===== src/rtl/pic_pkg.sv =====
// Shared definitions for the interrupt controller in-service logic:
// OCW2 R/SL/EOI command encodings, the INTA acknowledge FSM states,
// the default level count and a one-hot to index helper.
package pic_pkg;

  localparam int PIC_N_LEVELS = 8;

  // OCW2 {R, SL, EOI} encodings
  localparam logic [2:0] EOI_ROT_AEOI_CLR = 3'b000;
  localparam logic [2:0] EOI_NONSPEC      = 3'b001;
  localparam logic [2:0] EOI_NOP          = 3'b010;
  localparam logic [2:0] EOI_SPEC         = 3'b011;
  localparam logic [2:0] EOI_ROT_AEOI_SET = 3'b100;
  localparam logic [2:0] EOI_ROT_NONSPEC  = 3'b101;
  localparam logic [2:0] EOI_SET_PRI      = 3'b110;
  localparam logic [2:0] EOI_ROT_SPEC     = 3'b111;

  typedef enum logic {
    ST_IDLE = 1'b0,
    ST_ACK1 = 1'b1
  } ack_state_e;

  // Index of the set bit in a one-hot vector (up to 16 levels)
  function automatic logic [3:0] oh2idx(input logic [15:0] oh);
    oh2idx = '0;
    for (int i = 0; i < 16; i++)
      if (oh[i]) oh2idx = 4'(i);
  endfunction

endpackage


===== src/rtl/isr_priority_search.sv =====
// Rotating-priority search: returns the first candidate bit found when
// scanning upward from i_lowest+1 with wrap-around, skipping masked bits.
module isr_priority_search
  import pic_pkg::*;
#(
  parameter int N_LEVELS = PIC_N_LEVELS,
  parameter int LW       = $clog2(N_LEVELS)
) (
  input  logic [N_LEVELS-1:0] i_vec,
  input  logic [N_LEVELS-1:0] i_skip,
  input  logic [LW-1:0]       i_lowest,
  output logic [N_LEVELS-1:0] o_onehot,
  output logic                o_found
);

  logic [N_LEVELS-1:0] w_cand;
  logic [LW-1:0]       w_idx;

  assign w_cand = i_vec & ~i_skip;

  // Scan one full turn starting just above the lowest-priority level
  always_comb begin
    o_onehot = '0;
    o_found  = 1'b0;
    w_idx    = '0;
    for (int i = 1; i <= N_LEVELS; i++) begin
      w_idx = LW'((int'(i_lowest) + i) % N_LEVELS);
      if (!o_found && w_cand[w_idx]) begin
        o_found         = 1'b1;
        o_onehot[w_idx] = 1'b1;
      end
    end
  end

endmodule


===== src/rtl/in_service_unit.sv =====
// In-service register for the interrupt controller. Tracks serviced levels
// across the two-pulse INTA sequence, handles normal/automatic EOI,
// specific/non-specific EOI and special mask mode.
// Optional feature macro: ISR_ROTATION_EN enables rotating priority
// (rotate commands, set-priority and rotate-in-AEOI); otherwise priority
// is fixed with level 0 highest.
module in_service_unit
  import pic_pkg::*;
#(
  parameter  int N_LEVELS = PIC_N_LEVELS,
  localparam int LW       = $clog2(N_LEVELS)
) (
  input  logic                clk,
  input  logic                reset,
  input  logic                ack,
  input  logic [N_LEVELS-1:0] highest_priority_interrupt,
  input  logic                aeoi_mode,
  input  logic                special_mask_mode,
  input  logic [N_LEVELS-1:0] interrupt_mask,
  input  logic                eoi_valid,
  input  logic [2:0]          eoi_cmd,
  input  logic [LW-1:0]       eoi_level,
  output logic [N_LEVELS-1:0] in_service_register,
  output logic [N_LEVELS-1:0] last_serviced,
  output logic [LW-1:0]       lowest_priority,
  output logic                ack_phase
);

  ack_state_e          r_state, w_state_nxt;
  logic [N_LEVELS-1:0] r_isr, r_pending, r_last;
  logic [N_LEVELS-1:0] w_set_oh, w_aeoi_oh, w_clr_oh, w_spec_oh, w_ns_oh, w_ns_clr;
  logic                w_ns_found, w_eoi_hit, w_aeoi_fire, w_first_ack, w_level_ok;
  logic                w_do_ns, w_do_spec;
  logic [LW-1:0]       w_lowest;
`ifdef ISR_ROTATION_EN
  logic                w_do_rot, w_do_setpri, w_rot_set, w_rot_clr;
  logic [LW-1:0]       r_lowest;
  logic                r_rot_aeoi;
`endif

  // FSM state register
  always_ff @(posedge clk or posedge reset) begin
    if (reset) r_state <= ST_IDLE;
    else       r_state <= w_state_nxt;
  end

  // FSM next state: each INTA pulse advances, even a spurious one
  always_comb begin
    w_state_nxt = r_state;
    if (ack) w_state_nxt = (r_state == ST_IDLE) ? ST_ACK1 : ST_IDLE;
  end

  // FSM outputs: set on first pulse, AEOI clear on second
  always_comb begin
    w_first_ack = ack && (r_state == ST_IDLE);
    w_set_oh    = w_first_ack ? highest_priority_interrupt : '0;
    w_aeoi_fire = ack && (r_state == ST_ACK1) && aeoi_mode && (|r_pending);
    w_aeoi_oh   = w_aeoi_fire ? r_pending : '0;
  end

  assign ack_phase = (r_state == ST_ACK1);

  // EOI command decode
  always_comb begin
    w_do_ns     = 1'b0;
    w_do_spec   = 1'b0;
`ifdef ISR_ROTATION_EN
    w_do_rot    = 1'b0;
    w_do_setpri = 1'b0;
    w_rot_set   = 1'b0;
    w_rot_clr   = 1'b0;
`endif
    if (eoi_valid) begin
      case (eoi_cmd)
        EOI_NONSPEC:      w_do_ns   = 1'b1;
        EOI_SPEC:         w_do_spec = 1'b1;
`ifdef ISR_ROTATION_EN
        EOI_ROT_NONSPEC:  begin w_do_ns   = 1'b1; w_do_rot = 1'b1; end
        EOI_ROT_SPEC:     begin w_do_spec = 1'b1; w_do_rot = 1'b1; end
        EOI_SET_PRI:      w_do_setpri = 1'b1;
        EOI_ROT_AEOI_SET: w_rot_set   = 1'b1;
        EOI_ROT_AEOI_CLR: w_rot_clr   = 1'b1;
`else
        EOI_ROT_NONSPEC:  w_do_ns   = 1'b1;
        EOI_ROT_SPEC:     w_do_spec = 1'b1;
        EOI_SET_PRI, EOI_ROT_AEOI_SET, EOI_ROT_AEOI_CLR: ;
`endif
        EOI_NOP:          ;
        default:          ;
      endcase
    end
  end

  isr_priority_search #(.N_LEVELS(N_LEVELS), .LW(LW)) u_search (
    .i_vec    (r_isr),
    .i_skip   (special_mask_mode ? interrupt_mask : '0),
    .i_lowest (w_lowest),
    .o_onehot (w_ns_oh),
    .o_found  (w_ns_found)
  );

  // EOI target always comes from the pre-edge ISR; a cleared bit must be set
  assign w_level_ok = (int'(eoi_level) < N_LEVELS);
  assign w_spec_oh  = w_level_ok ? (N_LEVELS'(1) << eoi_level) : '0;
  assign w_ns_clr   = w_ns_found ? w_ns_oh : '0;
  assign w_clr_oh   = w_do_ns ? w_ns_clr : (w_do_spec ? (w_spec_oh & r_isr) : '0);
  assign w_eoi_hit  = |w_clr_oh;

  // ISR, pending and last-serviced update; a same-cycle set beats a clear
  always_ff @(posedge clk or posedge reset) begin
    if (reset) begin
      r_isr     <= '0;
      r_pending <= '0;
      r_last    <= '0;
    end else begin
      r_isr <= (r_isr & ~w_clr_oh & ~w_aeoi_oh) | w_set_oh;
      if (w_first_ack) r_pending <= highest_priority_interrupt;
      if (w_eoi_hit)        r_last <= w_clr_oh;
      else if (w_aeoi_fire) r_last <= r_pending;
    end
  end

`ifdef ISR_ROTATION_EN
  // Priority rotation state; explicit EOI commands take precedence over AEOI
  always_ff @(posedge clk or posedge reset) begin
    if (reset) begin
      r_lowest   <= LW'(N_LEVELS - 1);
      r_rot_aeoi <= 1'b0;
    end else begin
      if (w_rot_set)      r_rot_aeoi <= 1'b1;
      else if (w_rot_clr) r_rot_aeoi <= 1'b0;
      if (w_do_rot && w_eoi_hit)           r_lowest <= LW'(oh2idx(16'(w_clr_oh)));
      else if (w_do_setpri && w_level_ok)  r_lowest <= eoi_level;
      else if (w_aeoi_fire && r_rot_aeoi)  r_lowest <= LW'(oh2idx(16'(r_pending)));
    end
  end
  assign w_lowest = r_lowest;
`else
  assign w_lowest = LW'(N_LEVELS - 1);
`endif

  assign in_service_register = r_isr;
  assign last_serviced       = r_last;
  assign lowest_priority     = w_lowest;

endmodule


===== config.mk =====
export PLATFORM = asap7
export DESIGN_NAME = in_service_unit
export DESIGN_NICKNAME = d
export VERILOG_FILES = /design/src/rtl/pic_pkg.sv /design/src/rtl/isr_priority_search.sv /design/src/rtl/in_service_unit.sv
export SDC_FILE = /design/constraint.sdc
export NUM_CORES = 1
export LEC_CHECK = 0
export ABC_AREA = 1
export BUFFER_PORTS_ARGS = -buffer_cell BUFx2_ASAP7_75t_R
export CORE_UTILIZATION = 50
export CORNER = WC
export CTS_CLUSTER_DIAMETER = 40
export DETAILED_ROUTE_END_ITERATION = 10
export PLACE_DENSITY = 0.76
export SLEW_MARGIN = 20
export SYNTH_ARGS = -nofsm -noshare
export SYNTH_HDL_FRONTEND = slang
export SYNTH_SLANG_ARGS = --single-unit

===== constraint.sdc =====
# times in ps, capacitances in fF
create_clock -name clk -period 990 [get_ports clk]
set_clock_uncertainty 5 [all_clocks]
set_input_delay 49.5 -clock clk [delete_from_list [all_inputs] [get_ports clk]]
set_output_delay 49.5 -clock clk [all_outputs]
set_load 1 [all_outputs]

==> results of run 1 <==
final cells by class:
| cell class | instances | area [um^2] | share of cell area [%] |
|---|---|---|---|
| tie | 28 | 1.22 | 3.78 |
| multi-input combinational | 121 | 13.9 | 42.9 |
| clock inverter | 1 | 0.0875 | 0.270 |
| timing repair buffer | 52 | 3.79 | 11.7 |
| tap | 52 | 1.52 | 4.68 |
| sequential | 25 | 9.48 | 29.3 |
| clock buffer | 3 | 0.219 | 0.675 |
| inverter | 45 | 2.19 | 6.75 |
cells in the final DEF, fill, tap and decap left out, types with 3 or more instances in the layout:
cell type,synthesis,final
NOR2x2,6,6
OR3x1,3,3
BUFx2,10,55
INVx1,35,35
INVx4,2,3
NAND2x1,16,16
AND3x1,7,7
OAI21x1,10,10
NOR2x1,16,16
NAND3x2,3,3
TIEHIx1,1,28
AOI21x1,21,21
NAND2x2,4,4
NAND3x1,8,8
AO21x1,11,11
INVx2,7,7
AO32x1,6,6
DFFASRHQNx1,25,25
routing by layer:
metal / vias to the layer above / global-route usage (%) / part of all wire [%]
M1: 756 / - / -
M7: - / 0 / 0
M5: 0 / 2.50 / 3.4
M2: 992 / 17.1 / 37
M4: 26 / 2.16 / 11
M6: 0 / 0 / 0
M3: 121 / 14.4 / 48
logic make-up after synthesis:
| group | count (synthesis) |
|---|---|
| other | 1 |
| buffers and inverters | 58 |
| and+or+nand+nor | 69 |
| AOI/OAI and AO/OA | 51 |
| DFF | 25 |
| xor gates and xnor gates | 1 |
registers in the layout, indices dropped and copies added, names as in the netlist:
register	count
last_serviced	8
r_pending	8
in_service_register	8
ack_phase	1
stage by stage:
stage               utilization (%)  hold slack (ps)  power [mW]  worst slack (ps)  cell area (um^2)
finish                         63.3             7.50       0.121               494              32.4
global placement               61.5             77.5       0.111               502              31.5
global route                   63.3             2.22       0.127               475              32.4
floorplan                         -             55.1       0.100               545              28.0
CTS                            63.3             4.81       0.122               495              32.4
detailed placement             61.5             78.0       0.112               499              31.5
power groups by stage:
| stage | clock network, mW | registers [mW] | logic, mW |
|---|---|---|---|
| final | 0.0102 | 0.0513 | 0.0600 |
| after global routing | 0.0111 | 0.0520 | 0.0640 |
| after CTS | 0.0105 | 0.0513 | 0.0607 |
| after detailed placement | 0 | 0.0521 | 0.0601 |
| after global placement | 0 | 0.0519 | 0.0596 |
| after floorplan | 0 | 0.0504 | 0.0496 |
how the worst max path moves through the flow:
stage	slack (ps)	cells past startpoint	from	endpoint
after CTS	495	10	in_service_register[4]	last_serviced[5]
after floorplan	545	10	in_service_register[4]	last_serviced[1]
after global placement	502	11	special_mask_mode	last_serviced[4]
after global routing	475	10	in_service_register[4]	last_serviced[4]
final	494	10	in_service_register[4]	last_serviced[5]
after detailed placement	499	11	special_mask_mode	last_serviced[5]
critical path, cell delays in order, from the launching register on:
cell,delay (ps)
DFFASRHQNx1,126
AOI21x1,42
NOR2x2,31
NAND2x1,20
OAI21x1,52
NOR2x2,32
NAND2x2,27
NOR2x2,41
NAND2x2,45
INVx4,26
AOI21x1,22
==> flow_summary.html, run 1 <==
<table>
<tr><th>Metric</th><th>Value</th></tr>
<tr><th colspan="2">Drt</th></tr>
<tr><td>Vias after detailed routing</td><td>1895</td></tr>
<tr><td>M2 Wirelength</td><td>about 190 um</td></tr>
<tr><td>Post-detailed-route via-to-cell ratio</td><td>5.80</td></tr>
<tr><td>Number of search-and-repair iterations in the first detailed-routing pass</td><td>4</td></tr>
<tr><td>Number of antenna-violating nets in the routed design</td><td>0</td></tr>
<tr><td>Detailed Route WL</td><td>502 um</td></tr>
<tr><td>Detailed-route wire length per cell</td><td>1.54 um</td></tr>
<tr><td>M4 routed wirelength</td><td>57 um</td></tr>
<tr><td>Number of violations reported at the end of detailed-routing iteration 0</td><td>26</td></tr>
<tr><td>M3 wire length</td><td>240 um</td></tr>
<tr><td>Drt drc</td><td>0</td></tr>
<tr><th colspan="2">Power</th></tr>
<tr><td>Register share of total power</td><td>42.2%</td></tr>
<tr><td>Lkg Pwr</td><td>293 nW</td></tr>
<tr><td>Switching power share of the total</td><td>42.7%</td></tr>
<tr><td>Peak supply drop</td><td>approximately 0.95 mV</td></tr>
<tr><td>Portion of total power attributed to the clock network</td><td>8.4%</td></tr>
<tr><td>Cell internal pwr</td><td>0.0693 mW</td></tr>
<tr><td>P_sw</td><td>around 0.052 mW</td></tr>
<tr><td>Combinational group share of total power</td><td>49.4%</td></tr>
<tr><td>Power Density</td><td>roughly 3800 mW/mm^2</td></tr>
<tr><th colspan="2">Floorplanning</th></tr>
<tr><td>Area of the die</td><td>87.0 um^2</td></tr>
<tr><td>Die Y</td><td>9.33 um</td></tr>
<tr><td>Chip width</td><td>around 9.3 um</td></tr>
<tr><td>Top-level port count</td><td>48</td></tr>
<tr><td>Effective utilization at floorplan</td><td>52.5%</td></tr>
<tr><td>Number of core rows</td><td>26</td></tr>
<tr><td>Standard cell core area</td><td>a little over 50 um^2</td></tr>
<tr><th colspan="2">Synth</th></tr>
<tr><td>Post-synthesis share of cell area spent on full adders, half adders and majority gates</td><td>0%</td></tr>
<tr><td>Dominant register cell in the synthesized netlist</td><td>DFFASRHQNx1</td></tr>
<tr><td>Synthesized-area fraction occupied by xor and xnor cells</td><td>0.598%</td></tr>
<tr><td>Most frequently used cell type in the post-synthesis netlist</td><td>INVx1</td></tr>
<tr><td>Post-Synthesis Cells</td><td>205</td></tr>
<tr><td>Fraction of the mapped netlist area in compound gates</td><td>21.5%</td></tr>
<tr><td>Flip-flop and latch count after synthesis</td><td>25</td></tr>
<tr><td>Fraction of synthesis flops using an asynchronous set or reset pin</td><td>100%</td></tr>
<tr><td>Post-synthesis cell type count</td><td>29</td></tr>
<tr><td>Area leader, netlist</td><td>DFFASRHQNx1</td></tr>
<tr><td>Fraction of the yosys area taken by sequential cells</td><td>35.3%</td></tr>
<tr><td>Share of synthesized cell area in and, or, nand and nor gates</td><td>29.6%</td></tr>
<tr><td>Yosys warning count</td><td>1</td></tr>
<tr><td>Mean post-synth cell area</td><td>0.131 um^2</td></tr>
<tr><td>Portion of synthesized cell area occupied by the leading cell type</td><td>35.3%</td></tr>
<tr><td>Top post-synthesis cells by area</td><td>DFFASRHQNx1 35%, AOI21x1 9.1%, INVx1 5.7%</td></tr>
<tr><td>Area of the mapped netlist</td><td>26.8 um^2</td></tr>
<tr><td>Leading cell types by count after synthesis</td><td>35 x INVx1, 25 x DFFASRHQNx1, 21 x AOI21x1</td></tr>
<tr><td>Largest family of logic cells by synthesized area</td><td>simple AND/OR/NAND/NOR gates</td></tr>
<tr><th colspan="2">STA</th></tr>
<tr><td>Setup TNS</td><td>0 ps</td></tr>
<tr><td>RSZ-0062 raised after global routing</td><td>no</td></tr>
<tr><td>Time the final worst path needs with I/O delays and setup</td><td>496 ps</td></tr>
<tr><td>Number of pins exceeding their max-slew limit in the final report</td><td>0</td></tr>
<tr><td>Final hold violation count</td><td>0</td></tr>
<tr><td>Fmax</td><td>between 2000 and 2500 MHz</td></tr>
<tr><td>Worst relative slew slack</td><td>49.2%</td></tr>
<tr><td>Setup-violating endpoint count in the final report</td><td>0</td></tr>
<tr><td>Slew @ Worst Pin</td><td>approximately 160 ps</td></tr>
<tr><td>Final period util</td><td>50.1%</td></tr>
<tr><th colspan="2">Run</th></tr>
<tr><td>Number of max-capacitance violations reported</td><td>0</td></tr>
<tr><th colspan="2">Worst setup path</th></tr>
<tr><td>Critical Path AT</td><td>542 ps</td></tr>
<tr><td>Path type of the worst setup path</td><td>register to register</td></tr>
<tr><td>Worst r2r dst</td><td>last_serviced[5]</td></tr>
<tr><td>Cells on worst reg2reg path</td><td>10</td></tr>
<tr><td>Reg2reg setup slack</td><td>494 ps</td></tr>
<tr><td>Worst setup SP type</td><td>register</td></tr>
<tr><td>Data required time of the worst path</td><td>1035 ps</td></tr>
<tr><td>Critical path capture point type</td><td>register</td></tr>
<tr><td>Critical Path Fanout Max</td><td>9</td></tr>
<tr><td>Reg-to-reg critical path startpoint</td><td>in_service_register[4]</td></tr>
<tr><th colspan="2">Global routing</th></tr>
<tr><td>Number of global-route vias before repair</td><td>1817</td></tr>
<tr><td>Global Route Usage Sum</td><td>7.39%</td></tr>
<tr><td>Aggregate global routing overflow</td><td>0</td></tr>
<tr><td>Wire length of the first global-routing pass</td><td>830 um</td></tr>
<tr><td>Pin count of the biggest net entering global routing</td><td>26</td></tr>
<tr><th colspan="2">Final layout</th></tr>
<tr><td>Layout Area Growth over Synthesis</td><td>20.6%</td></tr>
<tr><td>Diode insertion count for antenna repair</td><td>0</td></tr>
<tr><td>Number of nets in the layout</td><td>304</td></tr>
<tr><td>Fill cell total of the finished layout</td><td>293</td></tr>
<tr><td>Fraction of final layout cells sized beyond drive strength 1</td><td>30.2%</td></tr>
<tr><td>Post-route non-filler standard cell count</td><td>327</td></tr>
<tr><th colspan="2">Clock network</th></tr>
<tr><td>Clock network latency to the later pin of the worst-skew pair</td><td>~77 ps</td></tr>
<tr><td>Number of buffers inserted for hold repair after clock tree synthesis</td><td>8</td></tr>
<tr><td>Post-cts repair resize count</td><td>0</td></tr>
<tr><td>Count of H-tree levels built during CTS</td><td>1</td></tr>
<tr><td>CTS clock-pin slew for the worst setup and hold paths</td><td>71 ps</td></tr>
<tr><td>Buffer count from post-CTS setup fixing</td><td>0</td></tr>
<tr><td>Cell chosen for the clock root</td><td>BUFx2</td></tr>
<tr><td>Max Buffers Root-to-Sink</td><td>2</td></tr>
<tr><td>TritonCTS clock tree</td><td>done</td></tr>
<tr><td>Total clock buffers created by CTS</td><td>3</td></tr>
<tr><td>Clock net sink count</td><td>25</td></tr>
<tr><th colspan="2">Min path</th></tr>
<tr><td>Worst hold path depth</td><td>2</td></tr>
<tr><td>Worst Hold End</td><td>ack_phase</td></tr>
<tr><td>Type of the tightest min-delay check</td><td>primary input to register</td></tr>
<tr><td>Min-delay src</td><td>ack</td></tr>
<tr><th colspan="2">Outcome</th></tr>
<tr><td>Result of the run</td><td>finished, final reports clean</td></tr>
<tr><th colspan="2">Placement</th></tr>
<tr><td>HPWL Detailed</td><td>416 um</td></tr>
<tr><td>Total of buffers placed on input and output ports</td><td>43</td></tr>
<tr><td>Final weighted congestion in routability-driven placement</td><td>0.520</td></tr>
<tr><td># placed instances</td><td>315</td></tr>
</table>
(Power assumes the default switching activity.)
==> run 2: changes to the inputs <==
ABC_AREA = 0   (was 1)
PLACE_DENSITY = 0.77   (was 0.76)
clock period = 495 ps   (was 990 ps; I/O delays follow)
==> flow_summary.html, run 2 <==
<table>
<tr><th>Metric</th><th>Value</th></tr>
<tr><th colspan="2">Clock network</th></tr>
<tr><td>Clock network latency to the later pin of the worst-skew pair</td><td>about 74 ps</td></tr>
<tr><td>Cell chosen for the clock root</td><td>BUFx2</td></tr>
<tr><td>Buffer count from post-CTS setup fixing</td><td>0</td></tr>
<tr><td>Clock net sink count</td><td>25</td></tr>
<tr><td>Max Buffers Root-to-Sink</td><td>2</td></tr>
<tr><td>Total clock buffers created by CTS</td><td>3</td></tr>
<tr><td>TritonCTS clock tree</td><td>done</td></tr>
<tr><td>CTS clock-pin slew for the worst setup and hold paths</td><td>61 ps</td></tr>
<tr><td>Count of H-tree levels built during CTS</td><td>1</td></tr>
<tr><th colspan="2">Drt</th></tr>
<tr><td>M4 routed wirelength</td><td>about 62 um</td></tr>
<tr><td>Detailed Route WL</td><td>535 um</td></tr>
<tr><td>M3 wire length</td><td>263 um</td></tr>
<tr><td>Detailed-route wire length per cell</td><td>~1.7 um</td></tr>
<tr><td>Vias after detailed routing</td><td>2040</td></tr>
<tr><td>Drt drc</td><td>0</td></tr>
<tr><td>Number of search-and-repair iterations in the first detailed-routing pass</td><td>2</td></tr>
<tr><td>Post-detailed-route via-to-cell ratio</td><td>6.50</td></tr>
<tr><td>Number of violations reported at the end of detailed-routing iteration 0</td><td>8</td></tr>
<tr><td>M2 Wirelength</td><td>around 180 um</td></tr>
<tr><td>Number of antenna-violating nets in the routed design</td><td>0</td></tr>
<tr><th colspan="2">Worst setup path</th></tr>
<tr><td>Slowest cell on crit path</td><td>DFFASRHQNx1</td></tr>
<tr><td>Worst setup SP type</td><td>register</td></tr>
<tr><td>Critical path capture point type</td><td>register</td></tr>
<tr><td>Cells traversed along the worst timing path</td><td>AO21x1, AND5x2, AO21x1, OR5x1, OR3x1, AOI22x1</td></tr>
<tr><td>Data required time of the worst path</td><td>534 ps</td></tr>
<tr><td>Cell repeated most along the worst path</td><td>AO21x1</td></tr>
<tr><td>Largest incremental delay on the critical path</td><td>112 ps</td></tr>
<tr><td>Path type of the worst setup path</td><td>register to register</td></tr>
<tr><td>Critical Path AT</td><td>slightly above 500 ps</td></tr>
<tr><td>Critical Path Fanout Max</td><td>6</td></tr>
<tr><th colspan="2">Synth</th></tr>
<tr><td>Post-synthesis cell type count</td><td>29</td></tr>
<tr><td>Area of the mapped netlist</td><td>24.0 um^2</td></tr>
<tr><td>Yosys warning count</td><td>1</td></tr>
<tr><td>Fraction of the yosys area taken by sequential cells</td><td>39.5%</td></tr>
<tr><td>Area leader, netlist</td><td>DFFASRHQNx1</td></tr>
<tr><td>Top post-synthesis cells by area</td><td>DFFASRHQNx1 39%, OA21x2 5.5%, NAND2x1 5.5%</td></tr>
<tr><td>Dominant register cell in the synthesized netlist</td><td>DFFASRHQNx1</td></tr>
<tr><td>Flip-flop and latch count after synthesis</td><td>25</td></tr>
<tr><td>Post-Synthesis Cells</td><td>177</td></tr>
<tr><td>Portion of synthesized cell area occupied by the leading cell type</td><td>39.5%</td></tr>
<tr><td>Most frequently used cell type in the post-synthesis netlist</td><td>DFFASRHQNx1</td></tr>
<tr><td>Leading cell types by count after synthesis</td><td>25 x DFFASRHQNx1, 23 x INVx1, 15 x NAND2x1</td></tr>
<tr><td>Mean post-synth cell area</td><td>0.136 um^2</td></tr>
<tr><td>Fraction of synthesis flops using an asynchronous set or reset pin</td><td>100%</td></tr>
<tr><th colspan="2">Power</th></tr>
<tr><td>Power Density</td><td>7950 mW/mm^2</td></tr>
<tr><td>Pwr Total</td><td>0.245 mW</td></tr>
<tr><td>Peak supply drop</td><td>1.65 mV</td></tr>
<tr><td>Lkg Pwr</td><td>289 nW</td></tr>
<tr><th colspan="2">Floorplanning</th></tr>
<tr><td>Die Y</td><td>8.93 um</td></tr>
<tr><td>Number of core rows</td><td>25</td></tr>
<tr><td>Top-level port count</td><td>48</td></tr>
<tr><td>Effective utilization at floorplan</td><td>51.9%</td></tr>
<tr><td>Standard cell core area</td><td>46.3 um^2</td></tr>
<tr><td>Chip width</td><td>8.93 um</td></tr>
<tr><td>Area of the die</td><td>between 70 and 80 um^2</td></tr>
<tr><th colspan="2">Final layout</th></tr>
<tr><td>Fraction of final layout cells sized beyond drive strength 1</td><td>approximately two fifths</td></tr>
<tr><td>Diode insertion count for antenna repair</td><td>0</td></tr>
<tr><td>Top library cells by usage in the layout, fill and taps aside</td><td>73 x BUFx2, 28 x TIEHIx1, 25 x DFFASRHQNx1, 23 x INVx1, 15 x NAND2x1</td></tr>
<tr><td>Most common cell after layout, fill and taps aside</td><td>BUFx2</td></tr>
<tr><td>Number of nets in the layout</td><td>roughly 300</td></tr>
<tr><td>Layout Area Growth over Synthesis</td><td>28.4%</td></tr>
<tr><td>Final Core Density</td><td>66.6%</td></tr>
<tr><td>Fill cell total of the finished layout</td><td>268</td></tr>
<tr><th colspan="2">Global routing</th></tr>
<tr><td>Pin count of the biggest net entering global routing</td><td>26</td></tr>
<tr><td>Aggregate global routing overflow</td><td>0</td></tr>
<tr><td>Wire length of the first global-routing pass</td><td>approximately 850 um</td></tr>
<tr><td>Global Route Usage Sum</td><td>8.42%</td></tr>
<tr><td>Number of global-route vias before repair</td><td>1889</td></tr>
<tr><th colspan="2">Placement</th></tr>
<tr><td>Total of buffers placed on input and output ports</td><td>43</td></tr>
<tr><td>HPWL Detailed</td><td>419 um</td></tr>
<tr><td>Final weighted congestion in routability-driven placement</td><td>0.535</td></tr>
<tr><th colspan="2">STA</th></tr>
<tr><td>Final hold violation count</td><td>0</td></tr>
<tr><td>Setup TNS</td><td>0 ps</td></tr>
<tr><td>RSZ-0062 raised after global routing</td><td>no</td></tr>
<tr><td>Time the final worst path needs with I/O delays and setup</td><td>478 ps</td></tr>
<tr><td>Worst relative slew slack</td><td>32.3%</td></tr>
<tr><td>Setup-violating endpoint count in the final report</td><td>0</td></tr>
<tr><td>Number of pins exceeding their max-slew limit in the final report</td><td>0</td></tr>
<tr><td>Final period util</td><td>96.5%</td></tr>
<tr><td>Slew @ Worst Pin</td><td>217 ps</td></tr>
<tr><td>Fmax</td><td>2090 MHz</td></tr>
<tr><th colspan="2">Outcome</th></tr>
<tr><td>Result of the run</td><td>finished, final reports clean</td></tr>
<tr><th colspan="2">Run</th></tr>
<tr><td>Number of max-capacitance violations reported</td><td>0</td></tr>
<tr><th colspan="2">Min path</th></tr>
<tr><td>Type of the tightest min-delay check</td><td>primary input to register</td></tr>
</table>
-- run 2: changes by cell type in the layout (fill, tap and decap cells not counted), moves of 7 or more --
cell	previous run	this run
AOI21x1	21	10
AND4x1	2	9
OA21x2	0	13
INVx2	7	0
OR2x2	0	8
NOR2x1	16	2
BUFx2	55	73
INVx1	35	23
-- run 2: timing repair --
| action | in CTS | in global routing |
|---|---|---|
| hold buffers | 20 | 0 |
| gates resized for setup | 0 | 0 |
| hold endpoints to repair | 30 | 0 |
-- run 2: power by group --
group	leakage (nW)	internal [mW]	switching [mW]	total, mW
clock	3.77	0.00643	0.0135	0.0199
sequential	63.5	0.0829	0.0202	0.103
combinational	222	0.0632	0.0586	0.122
-- run 2: layer usage --
layer | vias to the layer above | global-route usage (%) | share of wire [%]
M1 | 771 | - | -
M4 | 29 | 2.99 | 12
M3 | 154 | 17.5 | 49
M6 | 0 | 0 | 0
M7 | - | 0 | 0
M5 | 0 | 2.53 | 4.9
M2 | 1086 | 17.9 | 34
-- run 2: per-stage QoR --
stage	instances	setup WS [ps]	hold slack [ps]	cell area, um^2
2_1_floorplan	204	21.2	30.4	25.2
6_report	314	17.1	9.81	30.8
3_3_place_gp	290	30.4	57.8	29.1
4_1_cts	314	19.1	8.86	30.8
3_5_place_dp	290	28.8	58.7	29.1
5_1_grt	314	4.40	6.10	30.8
-- run 2: area by class of cell --
class	count	area, um^2	area share, %
multi-input combinational	115	12.3	40.0
sequential	25	9.48	30.7
timing repair buffer	69	5.03	16.3
tap	50	1.46	4.73
tie	28	1.22	3.97
inverter	23	1.01	3.26
clock buffer	4	0.292	0.946
-- run 2: cell families after synthesis --
logic type | Yosys count | share of synthesized area, %
and+or+nand+nor | 60 | 25.0
AOI/OAI and AO/OA | 54 | 25.7
buffers and inverters | 36 | 8.93
DFF | 25 | 39.5
xor gates and xnor gates | 1 | 0.668
other | 1 | 0.182
-- run 2: worst max-delay path, delay by kind of cell, from the launching register on --
kind / cells / cell delay (ps)
flip-flops: 1 / 112
AO/OA/AOI/OAI: 3 / 112
AND/OR/NAND/NOR: 3 / 218
-- run 2: path summary, 6_finish.rpt --
| kind | from | to | slack, ps | cells past startpoint |
|---|---|---|---|---|
| hold reg to reg | last_serviced[5] | last_serviced[5] | 77 | 1 |
| setup / recovery | in_service_register[2] | last_serviced[6] | 17 | 6 |
| max in group asynchronous | reset | in_service_register[0] | 415 | 4 |
| min in group asynchronous | reset | last_serviced[4] | 26 | 4 |
| hold / removal | ack | ack_phase | 10 | 3 |
| setup reg to reg | in_service_register[2] | last_serviced[6] | 17 | 6 |
==> run 3: changes to the inputs <==
--- a/config.mk
+++ b/config.mk
@@ -6,11 +6,13 @@
 export NUM_CORES = 1
 export LEC_CHECK = 0
-export ABC_AREA = 0
+export ABC_AREA = 1
 export BUFFER_PORTS_ARGS = -buffer_cell BUFx2_ASAP7_75t_R
-export CORE_UTILIZATION = 50
+export CELL_PAD_IN_SITES_DETAIL_PLACEMENT = 1
+export CELL_PAD_IN_SITES_GLOBAL_PLACEMENT = 2
+export CORE_UTILIZATION = 35
 export CORNER = WC
 export CTS_CLUSTER_DIAMETER = 40
 export DETAILED_ROUTE_END_ITERATION = 10
-export PLACE_DENSITY = 0.77
+export PLACE_DENSITY_LB_ADDON = 0.1
 export SLEW_MARGIN = 20
 export SYNTH_ARGS = -nofsm -noshare
--- a/constraint.sdc
+++ b/constraint.sdc
@@ -4,3 +4,3 @@
 set_input_delay 24.75 -clock clk [delete_from_list [all_inputs] [get_ports clk]]
 set_output_delay 24.75 -clock clk [all_outputs]
-set_load 1 [all_outputs]
+set_load 0.5 [all_outputs]
==> flow_summary.html, run 3 (synthesized netlist as in run 1, its figures left out) <==
<table>
<tr><th>Metric</th><th>Value</th></tr>
<tr><th colspan="2">Outcome</th></tr>
<tr><td>Result of the run</td><td>finished, final reports clean</td></tr>
<tr><th colspan="2">Final layout</th></tr>
<tr><td>Final Core Density</td><td>45.7%</td></tr>
<tr><td>Top library cells by usage in the layout, fill and taps aside</td><td>74 x BUFx2, 35 x INVx1, 28 x TIEHIx1, 25 x DFFASRHQNx1, 21 x AOI21x1</td></tr>
<tr><td>Most common cell after layout, fill and taps aside</td><td>BUFx2</td></tr>
<tr><td>Fill cell total of the finished layout</td><td>548</td></tr>
<tr><td>Multi-input combinational cell area</td><td>13.9 um^2</td></tr>
<tr><td>Fraction of final layout cells sized beyond drive strength 1</td><td>34.9%</td></tr>
<tr><td>Layout Area Growth over Synthesis</td><td>27.9%</td></tr>
<tr><td>Number of nets in the layout</td><td>324</td></tr>
<tr><td>Design area</td><td>34.3 um^2</td></tr>
<tr><td>Diode insertion count for antenna repair</td><td>0</td></tr>
<tr><td>Register cell area after layout</td><td>9.48 um^2</td></tr>
<tr><th colspan="2">Floorplanning</th></tr>
<tr><td>Top-level port count</td><td>48</td></tr>
<tr><td>Area of the die</td><td>116 um^2</td></tr>
<tr><td>Number of core rows</td><td>32</td></tr>
<tr><td>Die Y</td><td>10.8 um</td></tr>
<tr><td>Chip width</td><td>10.8 um</td></tr>
<tr><td>Effective utilization at floorplan</td><td>35.7%</td></tr>
<tr><td>Standard cell core area</td><td>~75 um^2</td></tr>
<tr><th colspan="2">STA</th></tr>
<tr><td>Number of pins exceeding their max-slew limit in the final report</td><td>0</td></tr>
<tr><td>RSZ-0062 raised after global routing</td><td>no</td></tr>
<tr><td>Fmax</td><td>2120 MHz</td></tr>
<tr><td>Worst relative slew slack</td><td>a little under half</td></tr>
<tr><td>Slew @ Worst Pin</td><td>172 ps</td></tr>
<tr><td>Setup-violating endpoint count in the final report</td><td>0</td></tr>
<tr><td>Worst hold margin</td><td>between 5 and 6 ps</td></tr>
<tr><td>Final hold violation count</td><td>0</td></tr>
<tr><td>Time the final worst path needs with I/O delays and setup</td><td>472 ps</td></tr>
<tr><td>Setup TNS</td><td>0 ps</td></tr>
<tr><td>Final period util</td><td>95.5%</td></tr>
<tr><th colspan="2">Global routing</th></tr>
<tr><td>Number of global-route vias before repair</td><td>2009</td></tr>
<tr><td>Pin count of the biggest net entering global routing</td><td>16</td></tr>
<tr><td>Global Route Usage Sum</td><td>6.46%</td></tr>
<tr><td>Wire length of the first global-routing pass</td><td>941 um</td></tr>
<tr><td>Aggregate global routing overflow</td><td>0</td></tr>
<tr><th colspan="2">Clock network</th></tr>
<tr><td>Count of H-tree levels built during CTS</td><td>1</td></tr>
<tr><td>TritonCTS clock tree</td><td>done</td></tr>
<tr><td>Max Buffers Root-to-Sink</td><td>2</td></tr>
<tr><td>Clock network latency to the later pin of the worst-skew pair</td><td>76 ps</td></tr>
<tr><td>CTS clock-pin slew for the worst setup and hold paths</td><td>69 ps</td></tr>
<tr><td>Cell chosen for the clock root</td><td>BUFx2</td></tr>
<tr><td>Clock net sink count</td><td>25</td></tr>
<tr><td>Total clock buffers created by CTS</td><td>3</td></tr>
<tr><td>Buffer count from post-CTS setup fixing</td><td>0</td></tr>
<tr><th colspan="2">Power</th></tr>
<tr><td>Lkg Pwr</td><td>about 320 nW</td></tr>
<tr><td>Power Density</td><td>7300 mW/mm^2</td></tr>
<tr><td>Pwr Total</td><td>0.251 mW</td></tr>
<tr><td>Peak supply drop</td><td>1.57 mV</td></tr>
<tr><th colspan="2">Run</th></tr>
<tr><td>Number of max-capacitance violations reported</td><td>0</td></tr>
<tr><th colspan="2">Drt</th></tr>
<tr><td>Number of antenna-violating nets in the routed design</td><td>0</td></tr>
<tr><td>Post-detailed-route via-to-cell ratio</td><td>5.62</td></tr>
<tr><td>Number of search-and-repair iterations in the first detailed-routing pass</td><td>2</td></tr>
<tr><td>Detailed-route wire length per cell</td><td>1.59 um</td></tr>
<tr><td>Number of violations reported at the end of detailed-routing iteration 0</td><td>41</td></tr>
<tr><td>Drt drc</td><td>0</td></tr>
<tr><td>Detailed Route WL</td><td>roughly 570 um</td></tr>
<tr><td>Vias after detailed routing</td><td>2017</td></tr>
<tr><th colspan="2">Worst setup path</th></tr>
<tr><td>Cell family with most CP delay</td><td>compound AO/OA/AOI/OAI gates</td></tr>
<tr><td>Path type of the worst setup path</td><td>register to register</td></tr>
<tr><td>Reg-to-reg critical path startpoint</td><td>in_service_register[3]</td></tr>
<tr><td>Critical Path AT</td><td>512 ps</td></tr>
<tr><td>Data required time of the worst path</td><td>roughly 530 ps</td></tr>
<tr><td>Buffers and inverters on the worst path</td><td>1</td></tr>
<tr><td>Worst setup SP type</td><td>register</td></tr>
<tr><td>Largest incremental delay on the critical path</td><td>126 ps</td></tr>
<tr><td>Critical path capture point type</td><td>register</td></tr>
<tr><td>Cells traversed along the worst timing path</td><td>AOI21x1, NOR2x2, NAND3x1, OAI21x1, AOI21x1, NAND2x2, NOR2x2, BUFx3, AOI21x1, OAI21x1</td></tr>
<tr><td>Critical Path Fanout Max</td><td>7</td></tr>
<tr><td>Cell repeated most along the worst path</td><td>AOI21x1</td></tr>
<tr><td>Slowest cell on crit path</td><td>DFFASRHQNx1</td></tr>
<tr><td>Crit path launch</td><td>in_service_register[3]</td></tr>
<tr><th colspan="2">Min path</th></tr>
<tr><td>Min-delay src</td><td>highest_priority_interrupt[4]</td></tr>
<tr><td>Type of the tightest min-delay check</td><td>primary input to register</td></tr>
<tr><th colspan="2">Placement</th></tr>
<tr><td>Final weighted congestion in routability-driven placement</td><td>approximately 0.54</td></tr>
<tr><td>Total of buffers placed on input and output ports</td><td>43</td></tr>
<tr><td>HPWL Detailed</td><td>around 500 um</td></tr>
<tr><td>Area after detailed placement</td><td>between 30 and 40 um^2</td></tr>
</table>
==> run 3: worst min-delay path, delay by kind of cell <==
family | cells | cell delay, ps
compound gates | 1 | 26
simple gates | 1 | 22
buf+inv | 2 | 51
==> run 3: final cells by class <==
cell class / instances / area share [%]
Inverter: 45 / 6.37
Multi-Input combinational cell: 121 / 40.4
Timing Repair Buffer: 72 / 15.3
Sequential cell: 25 / 27.6
Tap cell: 64 / 5.44
Clock buffer: 4 / 1.23
Tie cell: 28 / 3.57
==> run 3: metal layers <==
| metal | part of all wire (%) | track usage (%) | wire length [um] | vias up |
|---|---|---|---|---|
| M7 | 0 | 0 | 0 | - |
| M6 | 0 | 0 | 0 | 0 |
| M5 | 4.7 | 2.01 | 27 | 0 |
| M4 | 5.9 | 1.87 | 34 | 26 |
| M3 | 48 | 12.9 | 277 | 94 |
| M2 | 41 | 14.8 | 233 | 1101 |
| M1 | - | - | - | 796 |
==> run 3: stage by stage <==
stage | cells | setup WS (ps)
after floorplan | 232 | 49.8
after global placement | 336 | 27.9
after detailed placement | 336 | 23.7
after CTS | 359 | 14.0
after global routing | 359 | 5.04
final | 359 | 22.5
==> run 3: where the power goes <==
part / leakage (nW) / switching [mW] / internal, mW / total [mW]
Sequential: 61.1 / 0.0193 / 0.0801 / 0.0995
Combinational: 252 / 0.0687 / 0.0566 / 0.126
Clock: 7.07 / 0.0141 / 0.0116 / 0.0257
==> run 3: path summary, 6_finish.rpt <==
kind	to	slack (ps)	cells past startpoint
max	last_serviced[2]	23	10
min	r_pending[4]	5	4
max reg2reg	last_serviced[2]	23	10
min reg2reg	last_serviced[0]	74	1
max in group asynchronous	last_serviced[2]	319	5
min in group asynchronous	r_pending[5]	22	4
==> run 3: repair_timing <==
action,in CTS,in global routing
endpoints found under the setup margin,0,2
hold endpoints to repair,29,0
hold buffers,19,0
resized for setup,0,1
